## config.mk

```make
export PLATFORM = ihp-sg13g2
export DESIGN_NAME = ahb_slave_mux_flat
export DESIGN_NICKNAME = d
export VERILOG_FILES = /design/src/rtl/ahb_slave_mux_if.sv /design/src/rtl/ahb_slave_mux.sv /design/src/flat_wrapper.sv
export SDC_FILE = /design/constraint.sdc
export NUM_CORES = 1
export LEC_CHECK = 0
export BUFFER_PORTS_ARGS = -buffer_cell sg13g2_buf_2
export CAP_MARGIN = 30
export CORE_MARGIN = 30
export CORE_UTILIZATION = 30
export CTS_CLUSTER_DIAMETER = 80
export CTS_CLUSTER_SIZE = 4
export DETAILED_ROUTE_END_ITERATION = 10
export PLACE_DENSITY_LB_ADDON = 0.1
export SYNTH_ARGS = -nofsm -noshare
export SYNTH_HDL_FRONTEND = slang
export SYNTH_SLANG_ARGS = --single-unit
```

## constraint.sdc

```tcl
create_clock -name HCLK -period 1.2 [get_ports HCLK]
set_input_delay 0.24 -clock HCLK [delete_from_list [all_inputs] [get_ports HCLK]]
set_output_delay 0.24 -clock HCLK [all_outputs]
set_load 0.02 [all_outputs]
```

## src/rtl/ahb_slave_mux_if.sv

```systemverilog
// AHB slave-side bus bundle for the slave multiplexer: address-phase selects
// and transfer type from the decoder/master, per-slave responses, and the
// merged response returned to the master.
interface ahb_slave_mux_if;
  // Address-phase selects from the address decoder
  logic        HSEL_1;
  logic        HSEL_2;
  logic        HSEL_3;
  logic        HSEL_DF;
  // Address-phase transfer type
  logic [1:0]  HTRANS;
  // Per-slave data-phase responses
  logic [31:0] HRDATA_1;
  logic [31:0] HRDATA_2;
  logic [31:0] HRDATA_3;
  logic        HREADYOUT_1;
  logic        HREADYOUT_2;
  logic        HREADYOUT_3;
  logic        HRESP_1;
  logic        HRESP_2;
  logic        HRESP_3;
  // Merged response to the master (also HREADY into every slave)
  logic [31:0] HRDATA;
  logic        HREADY;
  logic        HRESP;

  // View taken by the multiplexer itself
  modport slave (
    input  HSEL_1, HSEL_2, HSEL_3, HSEL_DF, HTRANS,
    input  HRDATA_1, HRDATA_2, HRDATA_3,
    input  HREADYOUT_1, HREADYOUT_2, HREADYOUT_3,
    input  HRESP_1, HRESP_2, HRESP_3,
    output HRDATA, HREADY, HRESP
  );

  // View taken by the surrounding bus (master, decoder and slaves)
  modport master (
    output HSEL_1, HSEL_2, HSEL_3, HSEL_DF, HTRANS,
    output HRDATA_1, HRDATA_2, HRDATA_3,
    output HREADYOUT_1, HREADYOUT_2, HREADYOUT_3,
    output HRESP_1, HRESP_2, HRESP_3,
    input  HRDATA, HREADY, HRESP
  );
endinterface

```

## src/rtl/ahb_slave_mux.sv

```systemverilog
// AHB slave response multiplexer with a built-in default slave.
// The data-phase owner is captured from the decoder selects whenever the bus
// is ready, and the response path is steered from that registered owner only,
// so no select or transfer-type input reaches the outputs combinationally.
// The default slave answers active transfers with the two-cycle ERROR
// response and idle/busy transfers with a zero-wait OKAY.
module ahb_slave_mux #(
  parameter logic [31:0] DF_RDATA = 32'h0000_0000
) (
  input  logic           HCLK,
  input  logic           HRESETn,
  ahb_slave_mux_if.slave bus
);

  localparam logic [1:0] TRANS_NONSEQ = 2'b10;
  localparam logic [1:0] TRANS_SEQ    = 2'b11;

  typedef enum logic [2:0] {
    SEL_NONE = 3'd0,
    SEL_S1   = 3'd1,
    SEL_S2   = 3'd2,
    SEL_S3   = 3'd3,
    SEL_DF   = 3'd4
  } sel_t;

  typedef enum logic [1:0] {
    DF_IDLE = 2'd0,
    DF_ERR1 = 2'd1,
    DF_ERR2 = 2'd2
  } df_state_t;

  sel_t        r_sel_q;
  sel_t        w_sel_next;
  df_state_t   r_df_state;
  logic        r_df_ready;
  logic        r_df_resp;
  logic        w_trans_active;
  logic        w_df_active;
  logic        w_accept;
  logic        w_hready;
  logic        w_hresp;
  logic [31:0] w_hrdata;

  // Resolve simultaneous selects with fixed priority S1 > S2 > S3 > DF
  always_comb begin
    w_sel_next = SEL_NONE;
    if (bus.HSEL_1) begin
      w_sel_next = SEL_S1;
    end else if (bus.HSEL_2) begin
      w_sel_next = SEL_S2;
    end else if (bus.HSEL_3) begin
      w_sel_next = SEL_S3;
    end else if (bus.HSEL_DF) begin
      w_sel_next = SEL_DF;
    end else begin
      w_sel_next = SEL_NONE;
    end
  end

  // NONSEQ and SEQ carry data; IDLE and BUSY only need an OKAY
  assign w_trans_active = (bus.HTRANS == TRANS_NONSEQ) || (bus.HTRANS == TRANS_SEQ);
  // An address phase is taken only when the current data phase completes
  assign w_accept       = w_hready;
  assign w_df_active    = w_accept && (w_sel_next == SEL_DF) && w_trans_active;

  // Data-phase owner: captured on each completed data phase, held on wait states
  always_ff @(posedge HCLK or negedge HRESETn) begin
    if (!HRESETn) begin
      r_sel_q <= SEL_NONE;
    end else if (w_accept) begin
      r_sel_q <= w_sel_next;
    end else begin
      r_sel_q <= r_sel_q;
    end
  end

  // Default slave FSM: two-cycle ERROR response, ready/resp held in registers
  always_ff @(posedge HCLK or negedge HRESETn) begin
    if (!HRESETn) begin
      r_df_state <= DF_IDLE;
      r_df_ready <= 1'b1;
      r_df_resp  <= 1'b0;
    end else begin
      case (r_df_state)
        DF_IDLE: begin
          if (w_df_active) begin
            r_df_state <= DF_ERR1;
            r_df_ready <= 1'b0;
            r_df_resp  <= 1'b1;
          end else begin
            r_df_state <= DF_IDLE;
            r_df_ready <= 1'b1;
            r_df_resp  <= 1'b0;
          end
        end
        DF_ERR1: begin
          r_df_state <= DF_ERR2;
          r_df_ready <= 1'b1;
          r_df_resp  <= 1'b1;
        end
        DF_ERR2: begin
          // A new active DF transfer accepted here restarts the ERROR pair
          if (w_df_active) begin
            r_df_state <= DF_ERR1;
            r_df_ready <= 1'b0;
            r_df_resp  <= 1'b1;
          end else begin
            r_df_state <= DF_IDLE;
            r_df_ready <= 1'b1;
            r_df_resp  <= 1'b0;
          end
        end
        default: begin
          r_df_state <= DF_IDLE;
          r_df_ready <= 1'b1;
          r_df_resp  <= 1'b0;
        end
      endcase
    end
  end

  // Steer the response from the registered data-phase owner
  always_comb begin
    w_hready = 1'b1;
    w_hresp  = 1'b0;
    w_hrdata = DF_RDATA;
    case (r_sel_q)
      SEL_S1: begin
        w_hready = bus.HREADYOUT_1;
        w_hresp  = bus.HRESP_1;
        w_hrdata = bus.HRDATA_1;
      end
      SEL_S2: begin
        w_hready = bus.HREADYOUT_2;
        w_hresp  = bus.HRESP_2;
        w_hrdata = bus.HRDATA_2;
      end
      SEL_S3: begin
        w_hready = bus.HREADYOUT_3;
        w_hresp  = bus.HRESP_3;
        w_hrdata = bus.HRDATA_3;
      end
      SEL_DF: begin
        w_hready = r_df_ready;
        w_hresp  = r_df_resp;
        w_hrdata = DF_RDATA;
      end
      SEL_NONE: begin
        w_hready = 1'b1;
        w_hresp  = 1'b0;
        w_hrdata = DF_RDATA;
      end
      default: begin
        w_hready = 1'b1;
        w_hresp  = 1'b0;
        w_hrdata = DF_RDATA;
      end
    endcase
  end

  assign bus.HREADY = w_hready;
  assign bus.HRESP  = w_hresp;
  assign bus.HRDATA = w_hrdata;

endmodule

```

## src/flat_wrapper.sv

```systemverilog
// flat-port wrapper written by rule: the top's interface ports become plain ports
module ahb_slave_mux_flat 
#(
  parameter logic [31:0] DF_RDATA = 32'h0000_0000
)
  (HCLK, HRESETn, bus_HSEL_1, bus_HSEL_2, bus_HSEL_3, bus_HSEL_DF, bus_HTRANS, bus_HRDATA_1, bus_HRDATA_2, bus_HRDATA_3, bus_HREADYOUT_1, bus_HREADYOUT_2, bus_HREADYOUT_3, bus_HRESP_1, bus_HRESP_2, bus_HRESP_3, bus_HRDATA, bus_HREADY, bus_HRESP);
  ahb_slave_mux_if bus_i ();
  input  logic HCLK;
  input  logic HRESETn;
  input wire logic [$bits(bus_i.HSEL_1)-1:0] bus_HSEL_1;
  input wire logic [$bits(bus_i.HSEL_2)-1:0] bus_HSEL_2;
  input wire logic [$bits(bus_i.HSEL_3)-1:0] bus_HSEL_3;
  input wire logic [$bits(bus_i.HSEL_DF)-1:0] bus_HSEL_DF;
  input wire logic [$bits(bus_i.HTRANS)-1:0] bus_HTRANS;
  input wire logic [$bits(bus_i.HRDATA_1)-1:0] bus_HRDATA_1;
  input wire logic [$bits(bus_i.HRDATA_2)-1:0] bus_HRDATA_2;
  input wire logic [$bits(bus_i.HRDATA_3)-1:0] bus_HRDATA_3;
  input wire logic [$bits(bus_i.HREADYOUT_1)-1:0] bus_HREADYOUT_1;
  input wire logic [$bits(bus_i.HREADYOUT_2)-1:0] bus_HREADYOUT_2;
  input wire logic [$bits(bus_i.HREADYOUT_3)-1:0] bus_HREADYOUT_3;
  input wire logic [$bits(bus_i.HRESP_1)-1:0] bus_HRESP_1;
  input wire logic [$bits(bus_i.HRESP_2)-1:0] bus_HRESP_2;
  input wire logic [$bits(bus_i.HRESP_3)-1:0] bus_HRESP_3;
  output wire logic [$bits(bus_i.HRDATA)-1:0] bus_HRDATA;
  output wire logic [$bits(bus_i.HREADY)-1:0] bus_HREADY;
  output wire logic [$bits(bus_i.HRESP)-1:0] bus_HRESP;
  assign bus_i.HSEL_1 = bus_HSEL_1;
  assign bus_i.HSEL_2 = bus_HSEL_2;
  assign bus_i.HSEL_3 = bus_HSEL_3;
  assign bus_i.HSEL_DF = bus_HSEL_DF;
  assign bus_i.HTRANS = bus_HTRANS;
  assign bus_i.HRDATA_1 = bus_HRDATA_1;
  assign bus_i.HRDATA_2 = bus_HRDATA_2;
  assign bus_i.HRDATA_3 = bus_HRDATA_3;
  assign bus_i.HREADYOUT_1 = bus_HREADYOUT_1;
  assign bus_i.HREADYOUT_2 = bus_HREADYOUT_2;
  assign bus_i.HREADYOUT_3 = bus_HREADYOUT_3;
  assign bus_i.HRESP_1 = bus_HRESP_1;
  assign bus_i.HRESP_2 = bus_HRESP_2;
  assign bus_i.HRESP_3 = bus_HRESP_3;
  assign bus_HRDATA = bus_i.HRDATA;
  assign bus_HREADY = bus_i.HREADY;
  assign bus_HRESP = bus_i.HRESP;
  ahb_slave_mux #(.DF_RDATA(DF_RDATA)) u_core (.HCLK(HCLK), .HRESETn(HRESETn), .bus(bus_i));
endmodule
```

## ihp-sg13g2_excerpts/config.mk

```make
# From ihp-sg13g2/config.mk (excerpt)
# The design's config.mk overrides what is set with ?=.
export DONT_USE_CELLS += \
sg13g2_lgcp_1 \
sg13g2_sighold \
sg13g2_slgcp_1 \
sg13g2_dfrbp_2
export CORE_MARGIN ?= 17.5
export PLACE_DENSITY ?= 0.65
export MIN_ROUTING_LAYER    ?= Metal2
export MAX_ROUTING_LAYER    ?= Metal5
```

## ihp-sg13g2_excerpts/tech.lef

```lef
# From ihp-sg13g2/lef/sg13g2_tech.lef (excerpt)
LAYER Metal1
  TYPE ROUTING ;
  DIRECTION HORIZONTAL ;
  PITCH 0.42 ;
  WIDTH 0.16 ;
END Metal1
LAYER Metal2
  TYPE ROUTING ;
  DIRECTION VERTICAL ;
  PITCH 0.48 ;
  WIDTH 0.20 ;
END Metal2
LAYER Metal3
  TYPE ROUTING ;
  DIRECTION HORIZONTAL ;
  PITCH 0.42 ;
  WIDTH 0.20 ;
END Metal3
LAYER Metal4
  TYPE ROUTING ;
  DIRECTION VERTICAL ;
  PITCH 0.48 ;
  WIDTH 0.20 ;
END Metal4
LAYER Metal5
  TYPE ROUTING ;
  DIRECTION HORIZONTAL ;
  PITCH 0.42 ;
  WIDTH 0.20 ;
END Metal5
# From ihp-sg13g2/lef/sg13g2_stdcell.lef (excerpt)
SITE CoreSite
  CLASS CORE ;
  SIZE 0.48 BY 3.78 ;
END CoreSite
```

## ihp-sg13g2_excerpts/setRC.tcl

```tcl
# From ihp-sg13g2/setRC.tcl (excerpt)
# Resistance in kohm and capacitance in pF, per um of wire. Final timing uses extracted values instead.
set_layer_rc -layer Metal2 -resistance 2.53519E-03 -capacitance 1.69121E-04
set_layer_rc -layer Metal3 -resistance 1.54329E-03 -capacitance 1.82832E-04
set_layer_rc -layer Metal4 -resistance 6.31424E-04 -capacitance 1.66454E-04
set_layer_rc -layer Metal5 -resistance 6.84051E-04 -capacitance 8.57431E-05
set_wire_rc -signal -resistance 2.07259E-03 -capacitance 1.73072E-04
set_wire_rc -clock -resistance 2.48603E-03 -capacitance 1.44812E-04
```

## ihp-sg13g2_excerpts/cells.lib

```liberty
/* Excerpt of the cell library that the flow read, with its values unchanged. Cells: for some kinds
   of gate, the type with the most instances after synthesis of the first run. Some cells of the
   worst setup path after synthesis of the first run are included. Some of that path's arcs have
   their delay table, with only the index points near the path's slews and loads. Where several
   tables fit an arc's edges, the slowest sets its delay; tables that set no delay on this path are
   left out. The other tables are samples, cut to their first index points. Other cells, attributes
   and tables are omitted. */
/* ihp-sg13g2/lib/sg13g2_stdcell_typ_1p20V_25C.lib */
library (sg13g2_stdcell_typ_1p20V_25C) {
  delay_model : table_lookup;
  capacitive_load_unit (1,pf);
  leakage_power_unit : "1pW";
  time_unit : "1ns";
  voltage_unit : "1V";
  input_threshold_pct_fall : 50;
  input_threshold_pct_rise : 50;
  nom_temperature : 25;
  nom_voltage : 1.2;
  output_threshold_pct_fall : 50;
  output_threshold_pct_rise : 50;
  slew_lower_threshold_pct_fall : 20;
  slew_lower_threshold_pct_rise : 20;
  slew_upper_threshold_pct_fall : 80;
  slew_upper_threshold_pct_rise : 80;
  operating_conditions (sg13g2_stdcell_typ_1p20V_25C) {
    process : 1;
    temperature : 25;
    voltage : 1.2;
  }
  power_lut_template (POWER_7x7ds1) {
    variable_1 : input_transition_time;
    variable_2 : total_output_net_capacitance;
  }
  lu_table_template (TIMING_DELAY_7x7ds1) {
    variable_1 : input_net_transition;
    variable_2 : total_output_net_capacitance;
  }
  cell (sg13g2_a22oi_1) {
    area : 10.8486;
    cell_leakage_power : 138.865;
    pin (Y) {
      direction : "output";
      function : "!((A1*A2)+(B1*B2))";
      timing () {
        related_pin : "B1";
        timing_sense : negative_unate;
        timing_type : combinational;
        when : "(A1 * !A2)";
        cell_fall (TIMING_DELAY_7x7ds1) {
          index_1 ("0.0186, 0.0966, 0.174");
          index_2 ("0.001, 0.0234");
          values ( \
            "0.0392895, 0.132523", \
            "0.0650739, 0.169775", \
            "0.0807496, 0.201356" \
          );
        }
      }
    }
    pin (A1) {
      direction : "input";
      capacitance : 0.00310361;
      rise_capacitance : 0.00308057;
      fall_capacitance : 0.00312665;
    }
    pin (A2) {
      direction : "input";
      capacitance : 0.00309569;
      rise_capacitance : 0.00314706;
      fall_capacitance : 0.00304433;
    }
    pin (B1) {
      direction : "input";
      capacitance : 0.00303787;
      rise_capacitance : 0.00317505;
      fall_capacitance : 0.0029007;
    }
    pin (B2) {
      direction : "input";
      capacitance : 0.00301539;
      rise_capacitance : 0.00307879;
      fall_capacitance : 0.002952;
    }
  }
  cell (sg13g2_buf_2) {
    area : 9.072;
    pin (X) {
      direction : "output";
      function : "A";
      timing () {
        related_pin : "A";
        timing_sense : positive_unate;
        timing_type : combinational;
        cell_rise (TIMING_DELAY_7x7ds1) {
          index_1 ("0.0186, 0.0966");
          index_2 ("0.001, 0.0468");
          values ( \
            "0.0560683, 0.126202", \
            "0.0935084, 0.164723" \
          );
        }
      }
    }
    pin (A) {
      direction : "input";
      capacitance : 0.00261926;
      rise_capacitance : 0.002663;
      fall_capacitance : 0.00257552;
    }
  }
  cell (sg13g2_buf_8) {
    area : 23.5872;
    pin (X) {
      direction : "output";
      function : "A";
      timing () {
        related_pin : "A";
        timing_sense : positive_unate;
        timing_type : combinational;
        cell_rise (TIMING_DELAY_7x7ds1) {
          index_1 ("0.0186, 0.0966");
          index_2 ("0.001, 0.1872");
          values ( \
            "0.0558704, 0.128711", \
            "0.0936785, 0.167695" \
          );
        }
      }
    }
    pin (A) {
      direction : "input";
      capacitance : 0.00856578;
      rise_capacitance : 0.00870885;
      fall_capacitance : 0.00842272;
    }
  }
  cell (sg13g2_dfrbpq_1) {
    area : 48.9888;
    pin (Q) {
      direction : "output";
      function : "IQ";
      timing () {
        related_pin : "CLK";
        timing_sense : non_unate;
        timing_type : rising_edge;
        cell_rise (TIMING_DELAY_7x7ds1) {
          index_1 ("0.0186, 0.0966");
          index_2 ("0.001, 0.0234, 0.039");
          values ( \
            "0.156312, 0.221556, 0.264872", \
            "0.193883, 0.259702, 0.303134" \
          );
        }
      }
    }
    pin (CLK) {
      direction : "input";
      capacitance : 0.00276968;
      rise_capacitance : 0.00296935;
      fall_capacitance : 0.00253673;
    }
    pin (D) {
      direction : "input";
      capacitance : 0.00141962;
      rise_capacitance : 0.00140953;
      fall_capacitance : 0.00142972;
    }
    pin (RESET_B) {
      direction : "input";
      capacitance : 0.00508666;
      rise_capacitance : 0.00509659;
      fall_capacitance : 0.00507838;
    }
    ff (IQ,IQN) {
      clear : "RESET_B'";
      clocked_on : "CLK";
      next_state : "D";
    }
  }
  cell (sg13g2_mux2_1) {
    area : 18.144;
    cell_leakage_power : 246.339;
    pin (X) {
      direction : "output";
      function : "(!S*A0)+(S*A1)";
      internal_power () {
        related_pin : "S";
        rise_power (POWER_7x7ds1) {
          index_1 ("0.0186, 0.0966, 0.174");
          index_2 ("0.001, 0.0234");
          values ( \
            "0.00907677, 0.00945737", \
            "0.00898543, 0.00934673", \
            "0.00895423, 0.00924473" \
          );
        }
      }
    }
    pin (A0) {
      direction : "input";
      capacitance : 0.00278055;
      rise_capacitance : 0.00282301;
      fall_capacitance : 0.00273808;
    }
    pin (A1) {
      direction : "input";
      capacitance : 0.00288461;
      rise_capacitance : 0.0029269;
      fall_capacitance : 0.00284232;
    }
    pin (S) {
      direction : "input";
      capacitance : 0.00505031;
      rise_capacitance : 0.00509659;
      fall_capacitance : 0.00500403;
    }
  }
  cell (sg13g2_nor2_1) {
    area : 7.2576;
    cell_leakage_power : 82.9235;
    pin (Y) {
      direction : "output";
      function : "!(A+B)";
    }
    pin (A) {
      direction : "input";
      capacitance : 0.00304068;
      rise_capacitance : 0.00301218;
      fall_capacitance : 0.00306918;
    }
    pin (B) {
      direction : "input";
      capacitance : 0.00291906;
      rise_capacitance : 0.00299277;
      fall_capacitance : 0.00284534;
    }
  }
  cell (sg13g2_nor2b_1) {
    area : 9.072;
    pin (Y) {
      direction : "output";
      function : "!(A+!B_N)";
      timing () {
        related_pin : "B_N";
        timing_sense : positive_unate;
        timing_type : combinational;
        cell_rise (TIMING_DELAY_7x7ds1) {
          index_1 ("0.0966, 0.174");
          index_2 ("0.001, 0.0234, 0.039");
          values ( \
            "0.105429, 0.236985, 0.327056", \
            "0.126989, 0.258726, 0.348764" \
          );
        }
      }
    }
    pin (A) {
      direction : "input";
      capacitance : 0.00292348;
      rise_capacitance : 0.00299738;
      fall_capacitance : 0.00284958;
    }
    pin (B_N) {
      direction : "input";
      capacitance : 0.00226593;
      rise_capacitance : 0.00229613;
      fall_capacitance : 0.00223574;
    }
  }
  cell (sg13g2_o21ai_1) {
    area : 9.072;
    pin (Y) {
      direction : "output";
      function : "!((A1+A2)*B1)";
      timing () {
        related_pin : "A2";
        timing_sense : negative_unate;
        timing_type : combinational;
        cell_rise (TIMING_DELAY_7x7ds1) {
          index_1 ("0.0186, 0.0966");
          index_2 ("0.001, 0.0234");
          values ( \
            "0.0584838, 0.216364", \
            "0.0878974, 0.251992" \
          );
        }
      }
    }
    pin (A1) {
      direction : "input";
      capacitance : 0.00337155;
      rise_capacitance : 0.00346418;
      fall_capacitance : 0.00327892;
    }
    pin (A2) {
      direction : "input";
      capacitance : 0.0033406;
      rise_capacitance : 0.00352754;
      fall_capacitance : 0.00315366;
    }
    pin (B1) {
      direction : "input";
      capacitance : 0.00320963;
      rise_capacitance : 0.00329962;
      fall_capacitance : 0.00311964;
    }
  }
}
```

# Yosys cells after proc, flatten, opt, wreduce, memory -nomap -nowiden
# Cells that the tools add are included.
# op_classes
n_mux	13
n_reduce_logical	5
eq_ne	9
# ops
cell	n
one-hot mux 32 bit (3 select lines)	1
two-way mux 3 bit	4
one-hot mux 1 bit (4 select lines)	2
equality test 2 bit, second input constant	3
equality test 3 x 2 -> 1 bit, second input constant	2
equality test 3 bit, second input constant	2
two-way mux 1 bit	4
one-hot mux 2 bit (2 select lines)	1
equality test 3 x 1 -> 1 bit, second input constant	1
equality test 2 x 1 -> 1 bit, second input constant	1
logical AND 1 bit	2
zero test 2 bit	1
one-hot mux 1 bit (2 select lines)	1
OR reduction 2 bit	1
logical OR 1 bit	1
# word_totals
output_inout_bits	34
input_bits	110
reg_bits	7
wordCells	31

# Logic depth before layout (Yosys ltp)
# Gate-level depths: netlist of the first run.
# depth
word_depth	9
mapped_depth	6
mapped_depth_nobuf	4

# Least setup slack after synthesis of the first run
# No wires, ideal clock.
# synth_timing
kind	register -> output
startpoint	register u_core.r_sel_q[1]
endpoint	output bus_HRESP
arrival_ns	0.809
setup_slack_ns	0.151
required_ns	0.960
path_buffers	2
stages_incl_launch_ff	6
cell_sequence	dfrbpq_1 > buf_8 > buf_2 > nor2b_1 > a22oi_1 > o21ai_1
# synth_via
elab_chain_cells	2
elab_cells_between_ends	5
cone_classes	4 x eq/ne; 1 x mux
# synth_lines
element	line_no	rtl
start: declaration	ahb_slave_mux.sv:32	sel_t r_sel_q;
start signal: assignment	ahb_slave_mux.sv:71	r_sel_q <= w_sel_next;
start signal: assignment	ahb_slave_mux.sv:73	r_sel_q <= r_sel_q;
equality test 3 bit (tied with other cells)	ahb_slave_mux.sv:127	case (r_sel_q)
one-hot mux 1 bit (4 select lines) *	ahb_slave_mux.sv:127	
end: declaration	flat_wrapper.sv:26	output wire logic [$bits(bus_i.HRESP)-1:0] bus_HRESP;
# Mark *: on every way between the ends. The rest lies on a longest branch, timed or not.

# Worst setup path in the final report of the first run
# layout_timing
startpoint	register u_core.r_sel_q[1]
endpoint	output bus_HRDATA[17]
# layout_via
elab_chain_cells	2
elab_cells_between_ends	4
cone_classes	3 x eq/ne; 1 x mux
# layout_lines
element	line_no	rtl
equality test 3 x 2 -> 1 bit or equality test 3 x 1 -> 1 bit (tied branches)	ahb_slave_mux.sv:127	
one-hot mux 32 bit (3 select lines) *	ahb_slave_mux.sv:127	
end: declaration	flat_wrapper.sv:24	output wire logic [$bits(bus_i.HRDATA)-1:0] bus_HRDATA;
# Marks and branches as above.

# Cells and area after synthesis of the first run, for the excerpt's cell types
# synth_cell_usage
lib_cell	n	total_area_um2
nor2_1	36	261.3
mux2_1	34	616.9
a22oi_1	33	358.0
dfrbpq_1	7	342.9
buf_2	6	54.4
nor2b_1	4	36.3
o21ai_1	4	36.3
buf_8	3	70.8
other types (10)	24	197.8
total	151	1974.6

# Worst setup path after synthesis of the first run, arc by arc
# No wires, ideal clock.
# synth_path_start
kind	register -> output
launch_clk_at_ns	0.0000
# synth_path_arcs
lib_cell	pins	edge_in_out	input_transition_ns	fanout	output_load_pF	cell_delay_ns	out_arrival_ns
dfrbpq_1	CLK->Q	rise->rise	0.0000	3	0.0168	0.1934	0.1934
buf_8	A->X	rise->rise	0.0779	10	0.0387	0.0995	0.2929
buf_2	A->X	rise->rise	0.0350	10	0.0460	0.1331	0.4260
nor2b_1	B_N->Y	rise->rise	0.1026	1	0.0032	0.1199	0.5459
a22oi_1	B1->Y	rise->fall	0.0464	1	0.0032	0.0578	0.6037
o21ai_1	A2->Y	fall->rise	0.0482	1	0.0200	0.2056	0.8093
# synth_capture
arrival_ns	0.8093
required_ns	0.9600
setup_slack_ns	0.1507

==> qor.csv, run 1 <==
metric,value,unit
status,"complete, but fails checks",
failing checks,negative setup slack,
Layout area overhead,84.9,%
die area,19900,um^2
WHS Path Cells,3,
Initial Util,0.309,
Peak VDD IR,5.42,mV
DR DRC count,0,
final core utilization,0.571,
PD cells,687,nW/um^2
initial antenna violation count,0,
total CTS buffers,3,
DP Worst Slack,0.0451,ns
final antenna-violating net count,0,
Worst R2R Path Depth,7,
port bufs,142,
vias in the first global route,1664,
Final Cell Area,3650,um^2
GRT overflow,0,
vias per std cell,5.21,
LEAKAGE,202,nW
Die W,141,um
Worst EP arrival,0.98,ns
Clock Latency Late Sink,0.16,ns
post-synthesis compound-gate area fraction,0.204,
drt pass-1 iters,4,
"area leader, netlist",mux2_1,
reg2reg setup slack,0.07,ns
Die H,141,um
"CTS clk-pin slew, worst paths",0.04,ns
main combinational cell family by area after synthesis,multiplexers,
Fmax,0.823,GHz
post-synth top area share,0.312,
# setup viols final,5,
placed inst area,3330,um^2
worst r2r dst,u_core.r_sel_q[1]$_DFFE_PN0P_,
top post-synthesis cells by area,"mux2_1 (31%), a22oi_1 (18%), dfrbpq_1 (17%), nor2_1 (13%), buf_8 (3.6%)",
Crit. End Element,output port,
crit path max fanout,4,
largest net degree at the start of global routing,9,
Placeable Area,6400,um^2
Critical R2R Launch,u_core.r_sel_q[1]$_DFFE_PN0P_,
"Hold Violations, Final",0,
via count,1614,
Post-Syn Nets,261,
synthesized flop and latch total,7,
min Tclk post-route,1.22,ns
fin crit share,1.01,
critical hold path startpoint,bus_HTRANS[1],
Tap Cells,0,
max-cap viol count,0,
first-pass GRT wire length,12800,um
synth warn,1,
Worst slew margin,0.940,
Worst EP required,0.96,ns
average wire per standard cell,31.3,um
Hold EP,u_core.r_df_state[0]$_DFF_PN0_,
Hold Worst Slack,0.259,ns
CTS Hold Bufs,0,
Post-Synthesis Cells,151,
RSZ-0062 raised after global routing,true,
max-fanout violation count,0,
share of layout cells above drive strength 1,0.555,
CTS tree,done,
Clk Tree Root Cell,buf_4,
Netlist cell types,18,
Layout Skew,0.00370,ns
crit start category,flip-flop,
xor and xnor area share after synthesis,0,
Setup WS post-layout,-0.0156,ns
Layout Nets,421,
Worst Hold Class,in2reg,
critical path type,reg2out,
power after layout,2.51,mW
simple-gate share of the synthesized area,0.206,
clock sinks,7,
CTS H-tree lvls,1,
post-synthesis mux area share,0.312,
initial drt markers,44,
Total GRT Usage,0.0612,
Detail Placement HPWL,8690,um
GP Congestion,0.601,
Max Slew Vio Count,0,
syn_area_per_cell,13.1,um^2
Synth Cell Area,1980,um^2
placed instance count,301,
Site Rows,21,
Final Non-Filler Cells,310,
sequential fraction of the synthesis area,0.174,
WL final,9710,um
ant diodes,0,
setup_tns,-0.0588,ns
CTS max path bufs,2,
Tightest Pin Transition,0.151,ns
I/O pins,144,
==> cells by family after synthesis <==
family          Yosys count
flops                     7
simple gates             52
compound gates           38
buf+inv                  20
mux                      34
==> Yosys cell counts <==
| library cell | number |
|---|---|
| nor2_1 | 36 |
| mux2_1 | 34 |
| a22oi_1 | 33 |
| dfrbpq_1 | 7 |
| buf_1 | 6 |
| buf_2 | 6 |
| nand2_1 | 5 |
| inv_1 | 4 |
| nor2b_1 | 4 |
| o21ai_1 | 4 |
| buf_8 | 3 |
| nand2b_1 | 2 |
| nand3_1 | 2 |
| a21oi_1 | 1 |
| buf_4 | 1 |
| nand3b_1 | 1 |
| nand4_1 | 1 |
| nor2b_2 | 1 |
==> layout make-up <==
class | instances | area, um^2
Sequential cell | 7 | 345
Clock buffer | 3 | 43.5
Fill cell | 395 | 2750
Multi-Input combinational cell | 124 | 1440
Inverter | 4 | 21.8
Timing Repair Buffer | 171 | 1800
Clock inverter | 1 | 5.44
==> state kept, by name (all words and copies together) (netlist names) <==
signal	count
u_core.r_df_state	2
u_core.r_df_resp	1
u_core.r_df_ready	1
u_core.r_sel_q	3
==> worst max-delay path, stage by stage (launching register included) <==
cell and delay, ns:
dfrbpq_2 0.21, nor2b_2 0.16, buf_8 0.11, buf_2 0.09, a22oi_1 0.07, nor2_1 0.06
buf_2 0.11
==> per-layer routing <==
layer,vias to the layer above,global-route usage,routed length [um]
Metal5,-,0,0
Metal4,0,0.00184,80
Metal3,10,0.113,5030
Metal2,735,0.132,4600
Metal1,869,-,-
==> how the worst max path moves through the flow <==
stage | to | slack [ns] | start | depth (start not counted)
after floorplan | bus_HRESP | 0.15 | u_core.r_sel_q[1]$_DFFE_PN0P_ | 5
after global placement | bus_HRDATA[29] | 0.06 | u_core.r_sel_q[1]$_DFFE_PN0P_ | 6
after detailed placement | bus_HRDATA[27] | 0.05 | u_core.r_sel_q[1]$_DFFE_PN0P_ | 6
after CTS | bus_HRDATA[8] | -0.02 | u_core.r_sel_q[1]$_DFFE_PN0P_ | 6
after global routing | bus_HRDATA[31] | -0.07 | u_core.r_sel_q[1]$_DFFE_PN0P_ | 6
final | bus_HRDATA[17] | -0.02 | u_core.r_sel_q[1]$_DFFE_PN0P_ | 6
==> where the power goes <==
group | switching [mW] | internal (mW)
combinational | 0.894 | 1.10
sequential | 0.0177 | 0.353
clock | 0.0582 | 0.0938
total | 0.970 | 1.54
==> cell usage in the layout, fill, tap and decap left out, types with 2 or more instances in the layout <==
cell type	netlist	final
o21ai_1	4	4
inv_1	4	5
nor2_1	36	35
a22oi_1	33	33
nor2b_2	1	2
mux2_1	34	34
nor2b_1	4	3
buf_1	6	7
buf_16	0	4
nand2_1	5	4
nand3_1	2	2
buf_4	1	3
dfrbpq_1	7	6
buf_8	3	8
nand2b_1	2	2
buf_2	6	152
==> timing repair <==
item	4_1_cts	5_1_grt
endpoints found under the setup margin	32	34
gates resized for setup	17	15
cloned	0	0
setup buffers	3	2
pin swaps	2	20
Power figures use the tool's default switching activity.
==> run 2: changes to the inputs <==
--- a/config.mk
+++ b/config.mk
@@ -7,8 +7,11 @@
 export LEC_CHECK = 0
 export BUFFER_PORTS_ARGS = -buffer_cell sg13g2_buf_2
 export CAP_MARGIN = 30
+export CELL_PAD_IN_SITES_DETAIL_PLACEMENT = 0
+export CELL_PAD_IN_SITES_GLOBAL_PLACEMENT = 2
+export CORE_ASPECT_RATIO = 0.5
 export CORE_MARGIN = 30
-export CORE_UTILIZATION = 30
+export CORE_UTILIZATION = 18
 export CTS_CLUSTER_DIAMETER = 80
 export CTS_CLUSTER_SIZE = 4
 export DETAILED_ROUTE_END_ITERATION = 10
==> run 2 against run 1 <==
Critical path type unchanged. Final area rose by 1.1%. Clock skew fell by 0.0027 ns. Global-route usage fell by 1.5 points. Die area rose by 40%. Count of clock-buffer cells in the layout did not move. Highest routed layer unchanged. The run now ends clean. Wire length rose by 6.2%. Core utilization fell by 22 points.
==> qor.csv, run 2 (synthesis results as in run 1) <==
metric,value,unit,change
CTS Hold Bufs,0,,unchanged
Placeable Area,10600,um^2,+66%
LEAKAGE,455,nW,+130%
Final Cell Area,3700,um^2,+1.1%
Total GRT Usage,0.0466,,-0.0147
Crit. End Element,output port,,
final antenna-violating net count,0,,unchanged
wl on Metal2,6060,um,+32%
Fmax,0.841,GHz,+2.2%
CTS max path bufs,2,,unchanged
vias in the first global route,1715,,+3.1%
Worst EP required,0.96,ns,about the same
die area,27900,um^2,+40%
DR DRC count,0,,unchanged
"most common cell after layout, fill and taps aside",buf_2,,
via count,1594,,-1.2%
initial antenna violation count,0,,unchanged
ant diodes,0,,unchanged
WL final,10300,um,+6.2%
Metal4 wire length,51,um,-36%
CTS tree,done,,
Clk Tree Root Cell,buf_8,,
average wire per standard cell,32.4,um,+3.5%
# setup viols final,0,,-5
Worst EP arrival,0.95,ns,-0.03 ns
Tightest Pin Transition,0.148,ns,-0.00246 ns
Layout area overhead,87.1,%,
Top Layer Used,Metal4,,
Hold Worst Slack,0.294,ns,+0.0355 ns
Layout Skew,0.000957,ns,-0.00274 ns
Initial Util,0.186,,-0.123
PD cells,702,nW/um^2,+2.1%
Die H,134,um,-5.0%
share of layout cells above drive strength 1,0.525,,-0.0297
Clock Latency Late Sink,0.12,ns,-0.04 ns
setup_tns,0,ns,+0.0588 ns
Tap Cells,0,,unchanged
largest net degree at the start of global routing,9,,unchanged
initial drt markers,55,,+25%
Max Slew Vio Count,0,,unchanged
drt pass-1 iters,4,,unchanged
"CTS clk-pin slew, worst paths",0.02,ns,-0.02 ns
Site Rows,19,,-9.5%
Die W,208,um,+47%
Worst Hold Class,reg2reg,,
RSZ-0062 raised after global routing,true,,
port bufs,142,,unchanged
fin crit share,0.991,,-0.0222
max-fanout violation count,0,,unchanged
GP Congestion,0.590,,-1.8%
CTS H-tree lvls,1,,unchanged
vias per std cell,5.01,,-3.7%
largest registers,"u_core.r_sel_q (3), u_core.r_df_state (2)",,
max reg flops,3,,unchanged
placed inst area,3330,um^2,about the same
total CTS buffers,3,,unchanged
Worst slew margin,0.941,,+0.000982
largest register by flop count,u_core.r_sel_q,,
Metal3 wire len,4200,um,-16%
clock sinks,7,,unchanged
Detail Placement HPWL,9230,um,+6.2%
Layout Nets,429,,+1.9%
Peak VDD IR,7.43,mV,+37%
min Tclk post-route,1.19,ns,-0.0266 ns
GRT overflow,0,,unchanged
status,finished clean,,
"commonest non-fill, non-tap cells in the layout","buf_2 (146), nor2_1 (36), mux2_1 (34)",,
crit start category,flip-flop,,
crit path max fanout,4,,unchanged
I/O pins,144,,unchanged
"Hold Violations, Final",0,,unchanged
first-pass GRT wire length,13900,um,+8.7%
critical path type,reg2out,,
max-cap viol count,0,,unchanged
[run 2: cell types whose count changed in the layout (fill, tap and decap cells not counted)]
cell,change
nor2_2,-1
nand2_1,+1
buf_4,-2
nor2_1,+1
buf_16,-3
nand2_2,-1
buf_8,+8
buf_1,+11
buf_2,-6
[run 2: power breakdown]
part	switching (mW)	internal (mW)
registers	0.0276	0.354
clock network	0.0640	0.186
logic	0.894	1.07
[run 2: repair_timing]
item / 4_1_cts / 5_1_grt
setup buffers: 3 / 8
endpoints found under the setup margin: 26 / 32
pin swaps: 0 / 23
gates resized for setup: 19 / 9
[run 2: routing by layer]
layer   track usage  up-vias
Metal1            -      887
Metal2        0.123      696
Metal3       0.0691       11
Metal4            0        0
Metal5            0        -
[run 2: cell type report]
class                   count  area [um^2]
clock inverters             1         5.44
fillers                   754         6920
inverters                   4         21.8
flip-flops and latches      7          345
clock buffers               3         70.8
multi-input cells         124         1430
repair buffers            179         1820
[run 2: per-stage QoR]
stage | utilization | power [mW] | std cells | setup WS, ns
floorplan | - | 1.44 | 151 | 0.151
global placement | 0.314 | 2.10 | 303 | 0.0244
detailed placement | 0.314 | 2.11 | 303 | 0.0223
CTS | 0.333 | 2.49 | 310 | 0.00305
global route | 0.348 | 2.75 | 318 | -0.0661
finish | 0.348 | 2.59 | 318 | 0.0110
[run 2: path summary, 6_finish.rpt]
kind	startpoint	endpoint	slack, ns	depth (start not counted)
hold reg to reg	u_core.r_df_state[0]$_DFF_PN0_	u_core.r_df_state[1]$_DFF_PN0_	0.29	2
min in group asynchronous	HRESETn	u_core.r_df_state[1]$_DFF_PN0_	0.36	1
hold / removal	u_core.r_df_state[0]$_DFF_PN0_	u_core.r_df_state[1]$_DFF_PN0_	0.29	2
setup reg to reg	u_core.r_sel_q[1]$_DFFE_PN0P_	u_core.r_sel_q[2]$_DFFE_PN0P_	0.20	7
setup / recovery	u_core.r_sel_q[1]$_DFFE_PN0P_	bus_HRDATA[2]	0.01	6
max in group asynchronous	HRESETn	u_core.r_sel_q[1]$_DFFE_PN0P_	0.82	1
[run 2: critical path: stages, from the launching register on]
cell	delay [ns]
dfrbpq_2	0.22
nor2b_2	0.16
buf_8	0.11
buf_8	0.07
a22oi_1	0.06
nor2_1	0.08
buf_2	0.12
==> run 3: changes to the inputs <==
--- a/config.mk
+++ b/config.mk
@@ -15,6 +15,7 @@
 export CTS_CLUSTER_DIAMETER = 80
 export CTS_CLUSTER_SIZE = 4
 export DETAILED_ROUTE_END_ITERATION = 10
+export GPL_TIMING_DRIVEN = 0
 export PLACE_DENSITY_LB_ADDON = 0.1
 export SYNTH_ARGS = -nofsm -noshare
 export SYNTH_HDL_FRONTEND = slang
==> run 3 against run 2 <==
The flow now finishes with violations (negative setup slack). Sequential power shrank 1%. Total power grew 19%. Worst setup slack lost 0.054 ns. Via count grew 1.3%. Clock power is essentially flat. Register-to-register slack lost 0.12 ns. Cell count grew 3.8%. Maximum frequency shrank 4.4%. Worst hold slack gained 0.0052 ns. Wire length grew 5.2%. Critical path type unchanged. Largest cell class unchanged.
==> qor.csv, run 3 (synthesis results as in run 1) <==
metric,value,unit,change
status,"complete, but fails checks",,
failing checks,negative setup slack,,
drt pass-1 iters,4,,unchanged
CTS max path bufs,2,,unchanged
Detail Placement HPWL,9580,um,+3.8%
critical path type,reg2out,,
register area,347,um^2,+0.53%
Placeable Area,10600,um^2,unchanged
power after layout,3.07,mW,+19%
"most common cell after layout, fill and taps aside",buf_2,,
Clk pwr share,0.082,,-0.014
min Tclk post-route,1.24,ns,+0.0544 ns
Worst EP arrival,1.00,ns,+0.05 ns
Die W,208,um,unchanged
Crit. End Element,output port,,
Seq pwr share,0.122,,-0.025
average wire per standard cell,32.9,um,+1.4%
port bufs,142,,unchanged
die area,27900,um^2,unchanged
Fmax,0.804,GHz,-4.4%
Total GRT Usage,0.0490,,+0.00242
clock sinks,7,,unchanged
crit start category,flip-flop,,
Pint,2.00,mW,+24%
Worst EP required,0.96,ns,about the same
LEAKAGE,439,nW,-3.4%
crit path max fanout,8,,+4
multi-input logic area,1440,um^2,+0.25%
DR DRC count,0,,unchanged
via count,1615,,+1.3%
final antenna-violating net count,0,,unchanged
Max Slew Vio Count,0,,unchanged
Layout Skew,0.000114,ns,-0.000843 ns
largest net degree at the start of global routing,9,,unchanged
Buf/Inv on CP,5,,+2
CTS H-tree lvls,1,,unchanged
# setup viols final,27,,+27
Clock Latency Late Sink,0.12,ns,about the same
Peak VDD IR,8.18,mV,+10%
Final Cell Area,4160,um^2,+13%
worst r2r dst,u_core.r_sel_q[1]$_DFFE_PN0P_,,
largest registers,"u_core.r_sel_q (3), u_core.r_df_state (2)",,
fin crit share,1.04,,+0.0454
Hold Worst Slack,0.299,ns,+0.00515 ns
crit-path max cell delay,0.19,ns,-0.03 ns
"CTS clk-pin slew, worst paths",0.02,ns,about the same
Initial Util,0.186,,unchanged
RSZ-0062 raised after global routing,true,,
Worst Hold Class,reg2reg,,
vias in the first global route,1810,,+5.5%
share of layout cells above drive strength 1,0.545,,+0.0203
Layout area overhead,111,%,
critical path's most frequent cell,buf_16,,
Critical R2R Launch,u_core.r_sel_q[1]$_DFFE_PN0P_,,
Gate power share,0.796,,+0.039
max-fanout violation count,0,,unchanged
Hold EP,u_core.r_df_state[1]$_DFF_PN0_,,
first-pass GRT wire length,14700,um,+5.5%
"Hold Violations, Final",0,,unchanged
CTS tree,done,,
Setup WS post-layout,-0.0434,ns,-0.0544 ns
max reg flops,3,,unchanged
Psw,1.07,mW,+8.9%
Die H,134,um,unchanged
cell family with most CP delay,buffers and inverters,,
Tap Cells,0,,unchanged
Site Rows,19,,unchanged
I/O pins,144,,unchanged
GRT overflow,0,,unchanged
Clk Tree Root Cell,buf_8,,
PD cells,739,nW/um^2,+5.3%
"commonest non-fill, non-tap cells in the layout","buf_2 (147), nor2_1 (35), mux2_1 (34)",,
WL final,10900,um,+5.2%
Worst R2R Path Depth,8,,+1
Worst slew margin,0.953,,+0.0123
vias per std cell,4.89,,-2.4%
Layout Nets,441,,+2.8%
fill cell count,724,,-4.0%
placed inst area,3370,um^2,+1.3%
total CTS buffers,3,,unchanged
crit path max-delay cell type,dfrbpq_2,,
CTS Hold Bufs,0,,unchanged
GP Congestion,0.592,,+0.27%
critical hold path startpoint,u_core.r_df_state[0]$_DFF_PN0_,,
Tightest Pin Transition,0.117,ns,-0.0308 ns
Net Sw Frac,0.349,,-0.0309
WHS Path Cells,2,,unchanged
initial antenna violation count,0,,unchanged
initial drt markers,36,,-35%
largest register by flop count,u_core.r_sel_q,,
CP Cell Sequence,buf_8 -> buf_16 -> buf_16 -> buf_16 -> mux2_1 -> a22oi_1 -> nor2_1 -> buf_2,,
ant diodes,0,,unchanged
reg2reg setup slack,0.08,ns,-0.12 ns
max-cap viol count,0,,unchanged
==> run 3: worst max path at each step <==
stage | start | endpoint | depth (start not counted)
floorplan | u_core.r_sel_q[1]$_DFFE_PN0P_ | bus_HRESP | 5
global placement | u_core.r_sel_q[1]$_DFFE_PN0P_ | bus_HRDATA[17] | 6
detailed placement | u_core.r_sel_q[1]$_DFFE_PN0P_ | bus_HRDATA[7] | 8
CTS | u_core.r_sel_q[1]$_DFFE_PN0P_ | bus_HRDATA[19] | 8
global route | u_core.r_sel_q[1]$_DFFE_PN0P_ | bus_HRDATA[17] | 8
finish | u_core.r_sel_q[1]$_DFFE_PN0P_ | bus_HRDATA[19] | 8
==> run 3: cell type report <==
class | instances | share of cell area
Buffer | 15 | 0.0824
Clock buffer | 3 | 0.0170
Clock inverter | 1 | 0.00131
Inverter | 4 | 0.00523
Multi-Input combinational cell | 124 | 0.345
Sequential cell | 7 | 0.0833
Timing Repair Buffer | 176 | 0.466
==> run 3: worst register-to-register path, delay by kind of cell, from the launching register on <==
family	cells	stage delay (ns)
buf+inv	4	0.36
simple gates	3	0.25
flops	1	0.19
mux	1	0.18
==> run 3: timing repair <==
action                     4_1_cts  5_1_grt
setup buffers                   18        4
setup endpoints to repair       34       36
pin swaps                       35       13
resized for setup               55        9
==> run 3: routing by layer <==
metal   GRT usage  vias to the layer above  wire [um]
Metal5          0                        -          0
Metal4          0                        0          0
Metal3     0.0781                        0       4630
Metal2      0.123                      700       6220
Metal1          -                      915          -
==> run 3: power by group through the flow <==
stage | Combinational [mW] | Sequential (mW) | Clock (mW)
detailed placement | 1.75 | 0.368 | 0
CTS | 2.40 | 0.375 | 0.258
floorplan | 1.08 | 0.365 | 0
finish | 2.45 | 0.376 | 0.251
global route | 2.61 | 0.380 | 0.265
global placement | 1.68 | 0.367 | 0
==> run 3: metrics by stage <==
stage	util	std cells	setup slack, ns	TNS [ns]
final	0.392	330	-0.0434	-0.566
after global placement	0.307	293	0.0118	0
after global routing	0.392	330	-0.115	-2.19
after floorplan	-	151	0.151	0
after CTS	0.386	329	-0.0626	-1.22
after detailed placement	0.318	308	-0.388	-10.13
